**config.mk**
```make
export PLATFORM = asap7
export DESIGN_NAME = rx_fsm_flat
export DESIGN_NICKNAME = d
export VERILOG_FILES = /design/src/rtl/uart_pkg.sv /design/src/rtl/rx_fsm_if.sv /design/src/rtl/sync_2ff.sv /design/src/rtl/rx_fsm.sv /design/src/flat_wrapper.sv
export SDC_FILE = /design/constraint.sdc
export NUM_CORES = 1
export LEC_CHECK = 0
export BUFFER_PORTS_ARGS = -buffer_cell BUFx2_ASAP7_75t_R
export CAP_MARGIN = 20
export CORE_MARGIN = 2
export CORE_UTILIZATION = 40
export CORNER = TC
export CTS_CLUSTER_SIZE = 24
export DETAILED_ROUTE_END_ITERATION = 8
export GPL_TIMING_DRIVEN = 0
export SETUP_SLACK_MARGIN = 50.0
export SLEW_MARGIN = 25
export SYNTH_ARGS = -nofsm -noshare
export SYNTH_HDL_FRONTEND = slang
export SYNTH_SLANG_ARGS = --single-unit
```
**constraint.sdc**
```tcl
# times in ps, capacitances in fF
create_clock -name clk -period 470 [get_ports clk]
set_input_delay 23.5 -clock clk [delete_from_list [all_inputs] [get_ports clk]]
set_output_delay 23.5 -clock clk [all_outputs]
set_load 3 [all_outputs]
```
**src/rtl/uart_pkg.sv**
```systemverilog
// ============================================================================
// Module   : uart_pkg
// Brief    : Shared UART types and line-format constants (rx_fsm / tx_fsm).
// Revision : 1.0
// ============================================================================
`timescale 1ns/1ps
`default_nettype none

package uart_pkg;

  typedef enum logic [2:0] {
    IDLE   = 3'd0,
    START  = 3'd1,
    DATA   = 3'd2,
    PARITY = 3'd3,
    STOP   = 3'd4
  } rx_state_t;

  localparam int PARITY_NONE = 0;
  localparam int PARITY_EVEN = 1;
  localparam int PARITY_ODD  = 2;

  localparam int DATA_W = 8;

endpackage

`default_nettype wire

```
**src/rtl/rx_fsm_if.sv**
```systemverilog
// ============================================================================
// Module   : rx_fsm_if
// Brief    : Serial line input and received-word outputs of the UART receiver.
// Revision : 1.0
// ============================================================================
`timescale 1ns/1ps
`default_nettype none

interface rx_fsm_if;
  import uart_pkg::*;

  logic              RX;
  logic [DATA_W-1:0] data_out;
  logic              data_valid;
  logic              parity_err;
  logic              frame_err;

  modport master (output RX, input data_out, data_valid, parity_err, frame_err);
  modport slave  (input RX, output data_out, data_valid, parity_err, frame_err);

endinterface

`default_nettype wire

```
**src/rtl/sync_2ff.sv**
```systemverilog
// ============================================================================
// Module   : sync_2ff
// Brief    : Two-flop synchronizer for a single asynchronous input bit.
// Revision : 1.0
// ============================================================================
`timescale 1ns/1ps
`default_nettype none

module sync_2ff #(
  parameter logic RESET_VAL = 1'b1
) (
  input  logic clk,
  input  logic rst_n,
  input  logic d,
  output logic q
);

  logic meta_q, meta_d;
  logic sync_q, sync_d;

  always_comb begin
    meta_d = d;
    sync_d = meta_q;
  end

  always_ff @(posedge clk or negedge rst_n) begin
    if (!rst_n) begin
      meta_q <= RESET_VAL;
      sync_q <= RESET_VAL;
    end else begin
      meta_q <= meta_d;
      sync_q <= sync_d;
    end
  end

  assign q = sync_q;

endmodule

`default_nettype wire

```
**src/rtl/rx_fsm.sv**
```systemverilog
// ============================================================================
// Module   : rx_fsm
// Brief    : UART receiver: start detect, mid-bit sampling, parity/stop check.
// Revision : 1.0
// ============================================================================
`timescale 1ns/1ps
`default_nettype none

module rx_fsm
  import uart_pkg::*;
#(
  parameter int DIVISOR     = 1000000,
  parameter int RX_NUM_BITS = 8,
  parameter int PARITY_MODE = PARITY_NONE
) (
  input  logic     clk,
  input  logic     RSTn,
  rx_fsm_if.slave  bus
);

  localparam int TMR_W = $clog2(DIVISOR);
  localparam int IDX_W = $clog2(RX_NUM_BITS + 1);
  localparam logic [TMR_W-1:0] TMR_LAST = TMR_W'(DIVISOR - 1);
  localparam logic [TMR_W-1:0] TMR_HALF = TMR_W'(DIVISOR / 2 - 1);
  localparam logic [IDX_W-1:0] IDX_LAST = IDX_W'(RX_NUM_BITS - 1);

  if (DIVISOR < 4) begin : g_bad_divisor
    $error("rx_fsm: DIVISOR must be >= 4");
  end
  if (RX_NUM_BITS < 5 || RX_NUM_BITS > 8) begin : g_bad_bits
    $error("rx_fsm: RX_NUM_BITS must be in 5..8");
  end
  if (PARITY_MODE != PARITY_NONE && PARITY_MODE != PARITY_EVEN &&
      PARITY_MODE != PARITY_ODD) begin : g_bad_parity
    $error("rx_fsm: illegal PARITY_MODE");
  end

  logic                   rx_s;
  logic                   rx_s_q, rx_s_d;
  rx_state_t              state_q, state_d;
  logic [TMR_W-1:0]       timer_q, timer_d;
  logic [IDX_W-1:0]       idx_q, idx_d;
  logic [RX_NUM_BITS-1:0] shift_q, shift_d;
  logic                   perr_frame_q, perr_frame_d;
  logic [DATA_W-1:0]      data_out_q, data_out_d;
  logic                   data_valid_q, data_valid_d;
  logic                   parity_err_q, parity_err_d;
  logic                   frame_err_q, frame_err_d;
  logic                   fall;

  sync_2ff #(.RESET_VAL(1'b1)) u_rx_sync (
    .clk   (clk),
    .rst_n (RSTn),
    .d     (bus.RX),
    .q     (rx_s)
  );

  assign fall = rx_s_q & ~rx_s;

  always_comb begin
    rx_s_d       = rx_s;
    state_d      = state_q;
    timer_d      = timer_q + TMR_W'(1);
    idx_d        = idx_q;
    shift_d      = shift_q;
    perr_frame_d = perr_frame_q;
    data_out_d   = data_out_q;
    data_valid_d = 1'b0;
    parity_err_d = parity_err_q;
    frame_err_d  = frame_err_q;

    case (state_q)
      IDLE: begin
        timer_d = '0;
        if (fall) state_d = START;
      end
      START: begin
        if (timer_q == TMR_HALF) begin
          if (rx_s) begin
            state_d = IDLE;
          end else begin
            state_d = DATA;
            timer_d = '0;
            idx_d   = '0;
          end
        end
      end
      DATA: begin
        // LSB arrives first, so shifting in from the top leaves it at bit 0
        if (timer_q == TMR_LAST) begin
          timer_d = '0;
          shift_d = {rx_s, shift_q[RX_NUM_BITS-1:1]};
          idx_d   = idx_q + IDX_W'(1);
          if (idx_q == IDX_LAST)
            state_d = (PARITY_MODE != PARITY_NONE) ? PARITY : STOP;
        end
      end
      PARITY: begin
        if (timer_q == TMR_LAST) begin
          timer_d      = '0;
          perr_frame_d = (^shift_q) ^ rx_s ^ (PARITY_MODE == PARITY_ODD);
          state_d      = STOP;
        end
      end
      STOP: begin
        if (timer_q == TMR_LAST) begin
          data_out_d                    = '0;
          data_out_d[RX_NUM_BITS-1:0]   = shift_q;
          parity_err_d = (PARITY_MODE != PARITY_NONE) && perr_frame_q;
          frame_err_d  = ~rx_s;
          data_valid_d = 1'b1;
          state_d      = IDLE;
        end
      end
      default: state_d = IDLE;
    endcase
  end

  always_ff @(posedge clk or negedge RSTn) begin
    if (!RSTn) begin
      rx_s_q       <= 1'b1;
      state_q      <= IDLE;
      timer_q      <= '0;
      idx_q        <= '0;
      shift_q      <= '0;
      perr_frame_q <= 1'b0;
      data_out_q   <= '0;
      data_valid_q <= 1'b0;
      parity_err_q <= 1'b0;
      frame_err_q  <= 1'b0;
    end else begin
      rx_s_q       <= rx_s_d;
      state_q      <= state_d;
      timer_q      <= timer_d;
      idx_q        <= idx_d;
      shift_q      <= shift_d;
      perr_frame_q <= perr_frame_d;
      data_out_q   <= data_out_d;
      data_valid_q <= data_valid_d;
      parity_err_q <= parity_err_d;
      frame_err_q  <= frame_err_d;
    end
  end

  assign bus.data_out   = data_out_q;
  assign bus.data_valid = data_valid_q;
  assign bus.parity_err = parity_err_q;
  assign bus.frame_err  = frame_err_q;

endmodule

`default_nettype wire

```
**src/flat_wrapper.sv**
```systemverilog
// flat-port wrapper written by rule: the top's interface ports become plain ports
module rx_fsm_flat import uart_pkg::*;
#(
  parameter int DIVISOR     = 1000000,
  parameter int RX_NUM_BITS = 8,
  parameter int PARITY_MODE = PARITY_NONE
)
  (clk, RSTn, bus_RX, bus_data_out, bus_data_valid, bus_parity_err, bus_frame_err);
  rx_fsm_if bus_i ();
  input  logic clk;
  input  logic RSTn;
  input wire logic [$bits(bus_i.RX)-1:0] bus_RX;
  output wire logic [$bits(bus_i.data_out)-1:0] bus_data_out;
  output wire logic [$bits(bus_i.data_valid)-1:0] bus_data_valid;
  output wire logic [$bits(bus_i.parity_err)-1:0] bus_parity_err;
  output wire logic [$bits(bus_i.frame_err)-1:0] bus_frame_err;
  assign bus_i.RX = bus_RX;
  assign bus_data_out = bus_i.data_out;
  assign bus_data_valid = bus_i.data_valid;
  assign bus_parity_err = bus_i.parity_err;
  assign bus_frame_err = bus_i.frame_err;
  rx_fsm #(.DIVISOR(DIVISOR), .RX_NUM_BITS(RX_NUM_BITS), .PARITY_MODE(PARITY_MODE)) u_core (.clk(clk), .RSTn(RSTn), .bus(bus_i));
endmodule
```
## Word-level counts from Yosys, hierarchy flattened

Cells that the tools add are included.

| cells by class | value |
|---|---|
| muxes and demuxes | 18 |
| equality and inequality tests | 14 |
| reduce and logical (&&, ||, !) cells | 7 |
| $add $sub $neg | 2 |
| bitwise gates (word level) | 2 |

Operators by type and width:

| operator | number |
|---|---|
| 20-bit 2-to-1 mux | 3 |
| 20-bit one-hot mux with 3 select lines | 1 |
| 20-bit by 1-bit adder with 20-bit output (second input constant) | 1 |
| 20-bit by 19-bit equality test with 1-bit output (second input constant) | 1 |
| 20-bit equality test (second input constant) | 1 |
| 3-bit 2-to-1 mux | 6 |
| 3-bit one-hot mux with 5 select lines | 1 |
| 4-bit 2-to-1 mux | 3 |
| 2-bit by 1-bit inequality test with 1-bit output (second input constant) | 6 |
| 4-bit one-hot mux with 2 select lines | 1 |
| 3-bit by 2-bit equality test with 1-bit output (second input constant) | 2 |
| 6-bit AND reduction | 1 |
| 4-bit by 1-bit adder with 4-bit output (second input constant) | 1 |
| 4-bit by 3-bit equality test with 1-bit output (second input constant) | 1 |
| 2-bit AND reduction | 2 |
| 4-bit AND reduction | 1 |
| 3-bit by 1-bit equality test with 1-bit output (second input constant) | 1 |
| 3-bit equality test (second input constant) | 1 |
| 3-bit logical NOT | 1 |
| 1-bit 2-to-1 mux | 2 |
| 2-bit 2-to-1 mux | 1 |
| 2-bit inequality test (second input constant) | 1 |
| 2-bit nonzero test | 1 |
| 2-bit OR reduction | 1 |
| other kinds (2) | 2 |

| word-level totals | value |
|---|---|
| input bits | 3 |
| output and inout bits | 11 |
| flip-flop bits (word level) | 48 |
| logic and storage cells | 53 |

## Depth between registers and ports, before layout

Gate-level depths: netlist (run 1).

| depth | value |
|---|---|
| depth in word-level cells | 4 |
| mapped depth | 8 |
| gate-level depth less buffers | 6 |

## Modules after synthesis

From an unflattened synthesis (run 1), not the netlist that was laid out.

| unflattened totals | value |
|---|---|
| cell total of the unflattened synthesis | 232 |
| area, all modules | 35.152 µm² |

Modules (own cells, without submodules):

| module | sequential area each (µm²) | area each (µm²) | cells each | times used |
|---|---|---|---|---|
| rx_fsm | 17.438 | 34.205 | 227 | 1 |
| sync_2ff | 0.758 | 0.948 | 5 | 1 |

## Worst setup path before layout (run 1)

OpenSTA, ideal clock, no wires.

| path | value |
|---|---|
| kind | reg-to-reg |
| start | register u_core.timer_q[0] |
| end | register u_core.timer_q[19] |
| stages on the path, launching flop included | 8 |
| required time | 451.5 ps |
| clock period less this slack | 339.2 ps |
| buffers on the path | 1 |
| arrival time | 320.6 ps |
| setup slack | 130.8 ps |
| library setup time | 18.5 ps |
| cells stage by stage | DFFASRHQNx1 -> OR5x1 -> BUFx3 -> OR4x1 -> OR3x1 -> OR4x1 -> XNOR2x1 -> AND2x4 |

| on the way | value |
|---|---|
| cells in the longest elaborated chain, start to end | 4 |
| elaborated cells between the ends (all ways) | 7 |
| those cells by class | add/sub (1); eq/ne (2); mux (4) |

Ends and longest elaborated chain:

| item | RTL line | source |
|---|---|---|
| start, declared | rx_fsm.sv:41 | `logic [TMR_W-1:0] timer_q, timer_d;` |
| start signal, assigned | rx_fsm.sv:134 | `timer_q <= timer_d;` |
| 20-bit by 1-bit adder with 20-bit output | rx_fsm.sv:63 | `timer_d = timer_q + TMR_W'(1);` |
| 20-bit 2-to-1 mux | rx_fsm.sv:79 | `if (rx_s) begin` |
| 20-bit 2-to-1 mux | rx_fsm.sv:78 | `if (timer_q == TMR_HALF) begin` |
| 20-bit one-hot mux with 3 select lines * | rx_fsm.sv:72 | `case (state_q)` |
| net u_core.timer_d[19] | rx_fsm.sv:41 |  |

The timed path passes the listed nets; every way through them passes the cells marked *.
A chain may end at the register's enable or synchronous reset.

## Worst setup path in the final report (run 1)

Same ends and word-level chain as after synthesis.

==> results by group, run 1 <==
Synth
  – Mean post-synth cell area: 0.150 um2
  – Synth Warn #: 1
  – Synthesized area: 33.9 um2
  – Sequential fraction of the synthesis area: 0.536
  – Seq cells post-synth: 48
  – Synth Instances: 226
  – Netlist cell types: 26

Worst setup path
  – Crit Reg-Reg Endpoint: u_core.timer_q[19]
  – Reg2reg path depth: 7
  – Required @ worst endpoint: 513 ps
  – R2R setup slack: 111 ps
  – Crit path arrival time: 402 ps
  – Max FO, Critical Path: 7
  – Startpoint types: flip-flop
  – CP Capture Type: flip-flop
  – Crit path kind: reg -> reg
  – Reg-to-reg startpoint: u_core.timer_q[0]

Global route
  – First-pass GRT wire length: 884 um
  – Vias in the first global route: 1974
  – GRT overflow: 0
  – Total GRT Usage: 0.0377
  – Pin count of the biggest net entering global routing: 49

Drt
  – Wl on M2: 229 um
  – Routed wire length: 526 um
  – 1st-iter DRT viols: 30
  – Wirelength per Cell: 1.45 um
  – M4 wire length: 21 um
  – Remaining antenna violation count: 0
  – Vias per cell: 5.78
  – Residual DRC count: 0
  – First-pass detailed-route iteration total: 2
  – Routed wl M3: 265 um
  – Highest routed layer: M5
  – Via count: 2092

Clock network
  – CTS tree: built
  – Clock slew at reported path FFs: 46 ps
  – Clock tree buffer depth: 2
  – Setup Buffers After CTS: 0
  – Worst skew pair latency: 58 ps
  – TritonCTS buffer count: 5
  – Root Driver: BUFx2
  – Htree depth: 2
  – Clk sinks: 48

Power
  – P_sw: 90.2 uW
  – Sw Share: 0.421
  – Clock power share: 0.250
  – Power Density: 5410 nW/um2
  – Sequential power share: 0.414
  – IR drop worst, VDD: 0.00167 V
  – Cell internal pwr: 124 uW
  – Leak pwr: 0.0264 uW
  – Share of total power in combinational logic: 0.335
  – Final Power: 214 uW

Timing
  – Final Skew: 6.80 ps
  – Tmin final: 359 ps
  – Slew headroom: 0.348
  – RSZ-0062 raised after global routing: false
  – Final Max Slew Viols: 0
  – WHS: 0.691 ps
  – Period utilization: 0.764
  – Final worst slack: 111 ps
  – Final TNS setup: 0 ps
  – Fmax: 2780 MHz
  – # setup viols final: 0
  – Worst-margin pin slew: 209 ps
  – Final Hold Fails: 0

Final layout
  – Antenna Cells: 0
  – Area grow syn2layout: 16.7%
  – Fraction of layout cells with a size suffix above 1: 0.189
  – Fillcell total: 430
  – Final-stage net count: 298
  – Non-filler cells, final: 362
  – Leading cell types in the layout, fill and taps excluded: DFFASRHQNx1 (48), TIEHIx1 (48), AND3x1 (36)

Placed design
  – DP HPWL: 381 um
  – Inst Count DP: 351
  – GP Congestion: 0.538
  – IO buf count: 12
  – Pre-CTS WS: 118 ps

Floorplanning
  – Rows: 33
  – Initial Util: 0.417
  – Num ports: 14
  – Die Width: 13.2 um
  – CORE AREA: 81.3 um2
  – Die Ht: 13.2 um
  – DIE AREA: 175 um2

Run status
  – Status: finished clean

Run
  – Max-cap violations: 0

Hold path
  – Hold WC Path Type: in -> async
## worst max-delay path, stage by stage, from the launching register on
cell and delay [ps]:
DFFASRHQNx1 83, OR5x1 49, BUFx3 26, OR4x1 52, OR3x1 48, OR4x1 50, XNOR2x1 16, AND2x4 20
## registers in the layout, indices dropped and copies added, names as in the netlist
register / cells
u_core.rx_s_q: 1
u_core.bus.data_valid: 1
u_core.shift_q: 8
u_core.idx_q: 4
u_core.state_q: 3
u_core.bus.frame_err: 1
u_core.u_rx_sync.q: 1
u_core.bus.data_out: 8
u_core.u_rx_sync.meta_q: 1
u_core.timer_q: 20
## power groups by stage
stage	Clock, uW	Combinational, uW	Sequential (uW)
3_3_place_gp	0	71.3	91.6
2_1_floorplan	0	61.8	90.6
3_5_place_dp	0	71.3	91.7
6_report	53.6	71.8	88.7
5_1_grt	58.9	75.9	89.5
4_1_cts	54.9	72.1	88.7
## how the worst max path moves through the flow
stage	startpoint	endpoint	slack (ps)	cells past startpoint
global route	u_core.timer_q[0]	u_core.timer_q[19]	100	7
detailed placement	u_core.timer_q[0]	u_core.timer_q[19]	118	7
global placement	u_core.timer_q[0]	u_core.timer_q[19]	116	7
CTS	u_core.timer_q[0]	u_core.timer_q[19]	109	7
finish	u_core.timer_q[0]	u_core.timer_q[19]	111	7
floorplan	u_core.timer_q[0]	u_core.timer_q[19]	131	7
## per-layer routing
layer  up-vias  global-route usage
M2        1182              0.0819
M7           -                   0
M6           0                   0
M1         848                   -
M5           0              0.0110
M4           9              0.0116
M3          53              0.0782
## area by class of cell
cell class	count	area, um2	area share
multi-input combinational	140	13.8	0.348
sequential	48	18.2	0.459
tie	49	2.14	0.0541
clock inverter	3	0.219	0.00552
inverter	26	1.14	0.0287
clock buffer	5	0.365	0.00920
tap	66	1.92	0.0486
timing repair buffer	15	1.09	0.0276
buffer	10	0.744	0.0188
## kinds of logic after synthesis
family | after synthesis | synth area share
flops | 48 | 0.536
buf+inv | 36 | 0.0554
compound gates | 37 | 0.119
xor+xnor | 4 | 0.0193
other cells | 2 | 0.00258
simple gates | 99 | 0.267
## stage by stage
stage,utilization,area (um2)
CTS,0.487,39.6
detailed placement,0.477,38.8
floorplan,-,36.0
finish,0.487,39.6
global placement,0.477,38.8
global route,0.487,39.6
## cell usage after synthesis
library cell	number	area share
OR4x1	5	0.015
AO221x1	2	0.0086
OR2x2	5	0.013
INVx1	26	0.034
BUFx2	9	0.019
AND4x1	6	0.018
AND3x1	36	0.093
XOR2x2	2	0.0095
XNOR2x1	1	0.0052
OR5x1	1	0.0034
OA21x2	6	0.018
TIEHIx1	1	0.0013
DFFASRHQNx1	48	0.54
AOI21x1	17	0.058
BUFx3	1	0.0026
XNOR2x2	1	0.0047
OAI21x1	4	0.014
AND5x1	3	0.010
AND2x4	1	0.0043
TIELOx1	1	0.0013
NAND3x1	1	0.0047
OR3x1	9	0.023
NOR2x1	7	0.018
NAND2x1	17	0.044
AO21x1	8	0.021
AND2x2	8	0.021
## what timing repair did
item,CTS,global route
hold buffers,3,0
resized for setup,0,0
endpoints found under the hold margin,1,0
Power figures use the tool's default switching activity.
==> run 2, diff against run 1 <==
Clock period 470 ps to 380 ps, I/O delays scaled along.
==> results by group, run 2 (synthesis gave the netlist of run 1 again) <==
Drt
  – M4 wire length: 22 um
  – Via count: 2138
  – Remaining antenna violation count: 0
  – Residual DRC count: 0
  – Vias per cell: 5.70
  – 1st-iter DRT viols: 48
  – Wl on M2: 224 um
  – First-pass detailed-route iteration total: 2
  – Wirelength per Cell: 1.44 um
  – Routed wl M3: 283 um
  – Routed wire length: 540 um

Worst setup path
  – Crit path arrival time: 373 ps
  – CP Capture Type: flip-flop
  – Startpoint types: flip-flop
  – Max FO, Critical Path: 6
  – Crit path kind: reg -> reg
  – Reg-to-reg startpoint: u_core.timer_q[4]
  – Required @ worst endpoint: 421 ps
  – Critical path origin: u_core.timer_q[4]

Floorplanning
  – CORE AREA: 81.3 um2
  – Num ports: 14
  – Die Ht: 13.2 um
  – Rows: 33
  – Initial Util: 0.417
  – Die Width: 13.2 um
  – DIE AREA: 175 um2

Timing
  – Final Hold Fails: 0
  – # setup viols final: 0
  – Worst-margin pin slew: 242 ps
  – Final TNS setup: 0 ps
  – RSZ-0062 raised after global routing: true
  – Slew headroom: 0.243
  – WHS: 0.950 ps
  – Period utilization: 0.875
  – Final Max Slew Viols: 0
  – Final Skew: 5.87 ps
  – Fmax: 3010 MHz
  – Tmin final: 333 ps

Clock network
  – TritonCTS buffer count: 5
  – Worst skew pair latency: 56 ps
  – Htree depth: 2
  – Root Driver: BUFx2
  – Clk sinks: 48
  – CTS tree: built
  – Clock slew at reported path FFs: 41 ps
  – Clock tree buffer depth: 2

Placed design
  – DP HPWL: 387 um
  – GP Congestion: 0.539
  – IO buf count: 12
  – Inst Count DP: 351

Global route
  – Busiest grt layer: M2
  – Grt M3 use: 0.0802
  – GRT overflow: 0
  – GRT M4 Usage: 0.0112
  – Vias in the first global route: 2039
  – Grt M2 use: 0.0850
  – Total GRT Usage: 0.0385
  – Pin count of the biggest net entering global routing: 49
  – First-pass GRT wire length: 908 um

Power
  – IR drop worst, VDD: 0.00197 V
  – Final Power: 266 uW
  – Leak pwr: 0.0293 uW
  – Power Density: 6510 nW/um2

Final layout
  – Antenna Cells: 0
  – Area grow syn2layout: 20.4%
  – Largest Register: u_core.timer_q
  – Leading cell types in the layout, fill and taps excluded: DFFASRHQNx1 (48), TIEHIx1 (48), AND3x1 (36)
  – Fraction of layout cells with a size suffix above 1: 0.230
  – Max FFs per register: 20
  – Final-stage net count: 313
  – Non-filler cells, final: 375

Run status
  – Status: finished clean

Hold path
  – Hold WC Path Type: in -> async

Run
  – Max-cap violations: 0
## run 2: critical path: stages (launching register included)
cell and delay [ps]:
DFFASRHQNx1 69, OR5x1 49, BUFx3 25, OR4x1 46, OR3x1 42, OR4x1 48
XNOR2x1 16, AND2x4 20
## run 2: where the power goes
part	internal (uW)	switching (uW)
logic	43.4	56.8
clock network	14.7	44.4
registers	99.4	7.04
## run 2: worst paths after layout
check | endpoint | slack [ps] | cells after the start
max in group asynchronous | u_core.rx_s_q | 268 | 2
min in group clk | u_core.u_rx_sync.meta_q | 8 | 4
setup / recovery | u_core.timer_q[19] | 47 | 7
hold / removal | u_core.bus.data_out[4] | 0.9 | 2
setup reg to reg | u_core.timer_q[19] | 47 | 7
hold reg to reg | u_core.u_rx_sync.q | 39 | 1
## run 2: routing by layer
metal,up-vias,share of wire
M1,876,-
M2,1204,0.41
M3,46,0.52
M4,12,0.041
M5,0,0.017
M6,0,0
M7,-,0
## run 2: through the flow
stage | instance area, um2 | worst slack [ps] | util
global route | 40.9 | 42.7 | 0.502
floorplan | 36.0 | 44.5 | -
CTS | 40.4 | 41.5 | 0.497
finish | 40.9 | 47.4 | 0.502
detailed placement | 38.8 | 30.1 | 0.477
global placement | 38.8 | 30.7 | 0.477
## run 2: cell type report
class                      instances  area (um2)
clock inverter                     1      0.0729
multi-input combinational        140        13.9
tap                               66        1.92
tie                               49        2.14
timing repair buffer              30        2.39
fill                             427        40.5
clock buffer                       5       0.365
sequential                        48        18.2
inverter                          26        1.14
buffer                            10       0.773
## run 2: what timing repair did
item,CTS,global route
pin swaps,4,3
setup buffers,11,3
resized for setup,1,3
hold buffers,3,1
endpoints found under the setup margin,18,18
endpoints found under the hold margin,1,4
==> run 3, diff against run 2 <==
Settings changed: CORE_UTILIZATION 40 to 55, PLACE_DENSITY from default to 0.75, REMOVE_ABC_BUFFERS from default to 1.
==> results by group, run 3 (synthesis gave the netlist of run 1 again) <==
Drt
  – Wl on M2: 200 um
  – First-pass detailed-route iteration total: 3
  – M4 wire length: 39 um
  – Wirelength per Cell: 1.49 um
  – Vias per cell: 6.25
  – Highest routed layer: M5
  – Remaining antenna violation count: 0
  – 1st-iter DRT viols: 64
  – Routed wire length: 532 um
  – Via count: 2232
  – Residual DRC count: 0
  – Routed wl M3: 282 um

Final layout
  – Max FFs per register: 20
  – Final-stage net count: 303
  – Register area: 18.2 um2
  – Area grow syn2layout: 18.7%
  – Fillcell total: 318
  – Leading cell types in the layout, fill and taps excluded: DFFASRHQNx1 (48), TIEHIx1 (48), AND3x1 (36)
  – Largest Register: u_core.timer_q
  – Fraction of layout cells with a size suffix above 1: 0.216
  – Multi-input logic area: 14.1 um2
  – Antenna Cells: 0

Worst setup path
  – Crit path kind: reg -> reg
  – Crit path arrival time: 374 ps
  – Startpoint types: flip-flop
  – CP cell instances: OR5x2 -> BUFx3 -> OR3x1 -> OR2x2 -> OR3x1 -> NAND2x1 -> AND3x1
  – CP Capture Type: flip-flop
  – Most numerous cell on the critical path: OR3x1
  – Required @ worst endpoint: 417 ps
  – Slowest cell delay on critical path: 75 ps
  – Max FO, Critical Path: 5
  – Critical path's slowest cell: DFFASRHQNx1

Timing
  – Worst-margin pin slew: 205 ps
  – Slew headroom: 0.360
  – Fmax: 2970 MHz
  – RSZ-0062 raised after global routing: true
  – Final Skew: 6.68 ps
  – WHS: -2.45 ps
  – Final TNS setup: 0 ps
  – # setup viols final: 0
  – Period utilization: 0.887
  – Final worst slack: 42.8 ps
  – Final Hold Fails: 6
  – Tmin final: 337 ps
  – Final Max Slew Viols: 0

Power
  – Final Power: 269 uW
  – Leak pwr: 0.0286 uW
  – Power Density: 6690 nW/um2
  – IR drop worst, VDD: 0.00241 V

Global route
  – Pin count of the biggest net entering global routing: 49
  – GRT overflow: 0
  – Vias in the first global route: 1996
  – Total GRT Usage: 0.0473
  – First-pass GRT wire length: 878 um

Placed design
  – IO buf count: 12
  – DP HPWL: 362 um
  – GP Congestion: 0.550
  – Pre-CTS WS: -39.6 ps

Floorplanning
  – Die Ht: 11.9 um
  – CORE AREA: 58.8 um2
  – Initial Util: 0.577
  – Die Width: 11.9 um
  – Rows: 28
  – DIE AREA: 141 um2
  – Num ports: 14

Clock network
  – Clk sinks: 48
  – Root Driver: BUFx2
  – TritonCTS buffer count: 5
  – CTS tree: built
  – Worst skew pair latency: 56 ps
  – Clock tree buffer depth: 2
  – Htree depth: 2
  – Clock slew at reported path FFs: 42 ps

Hold path
  – Hold WC Path Type: in -> async

Run status
  – Status: finished, violations left
  – Failing checks: hold timing

Run
  – Max-cap violations: 0
==> run 3: worst max-delay path: cells and delay by family (launching register included) <==
kind / cells / cell delay [ps]
buffers and inverters: 1 / 26
flip-flops: 1 / 75
AND/OR/NAND/NOR: 6 / 215
==> run 3: area by class of cell <==
cell class | count | share of cell area
sequential | 48 | 0.452
multi-input combinational | 141 | 0.350
timing repair buffer | 29 | 0.0590
tie | 49 | 0.0532
tap | 56 | 0.0405
inverter | 26 | 0.0282
clock buffer | 8 | 0.0170
==> run 3: final timing paths <==
path | start | to | slack [ps] | cells past startpoint
max | u_core.timer_q[3] | u_core.timer_q[10] | 43 | 7
min | RSTn | u_core.idx_q[1] | -2 | 1
max reg2reg | u_core.timer_q[3] | u_core.timer_q[10] | 43 | 7
min reg2reg | u_core.u_rx_sync.meta_q | u_core.u_rx_sync.q | 45 | 1
max in group asynchronous | RSTn | u_core.u_rx_sync.meta_q | 294 | 1
min in group clk | bus_RX | u_core.u_rx_sync.meta_q | 9 | 4
==> run 3: routing by layer <==
metal	up-vias	global-route usage
M7	-	0
M6	0	0
M5	0	0.0110
M4	14	0.0147
M3	96	0.0998
M2	1262	0.104
M1	860	-
==> run 3: stage by stage <==
stage / utilization / std cells / area [um2]
2_1_floorplan: - / 263 / 35.3
3_3_place_gp: 0.642 / 331 / 37.8
3_5_place_dp: 0.642 / 331 / 37.8
4_1_cts: 0.679 / 353 / 39.9
5_1_grt: 0.685 / 357 / 40.3
6_report: 0.685 / 357 / 40.3
==> run 3: timing repair <==
item	4_1_cts	5_1_grt
endpoints found under the hold margin	1	0
cloned	1	0
endpoints found under the setup margin	44	7
setup buffers	10	4
gates resized for setup	5	0
pin swaps	5	6
hold buffers	3	0
==> run 3: power breakdown <==
part,internal (uW),switching [uW],total (uW)
sequential,99.4,8.21,108
clock,27.4,44.3,71.7
combinational,35.6,54.5,90.1
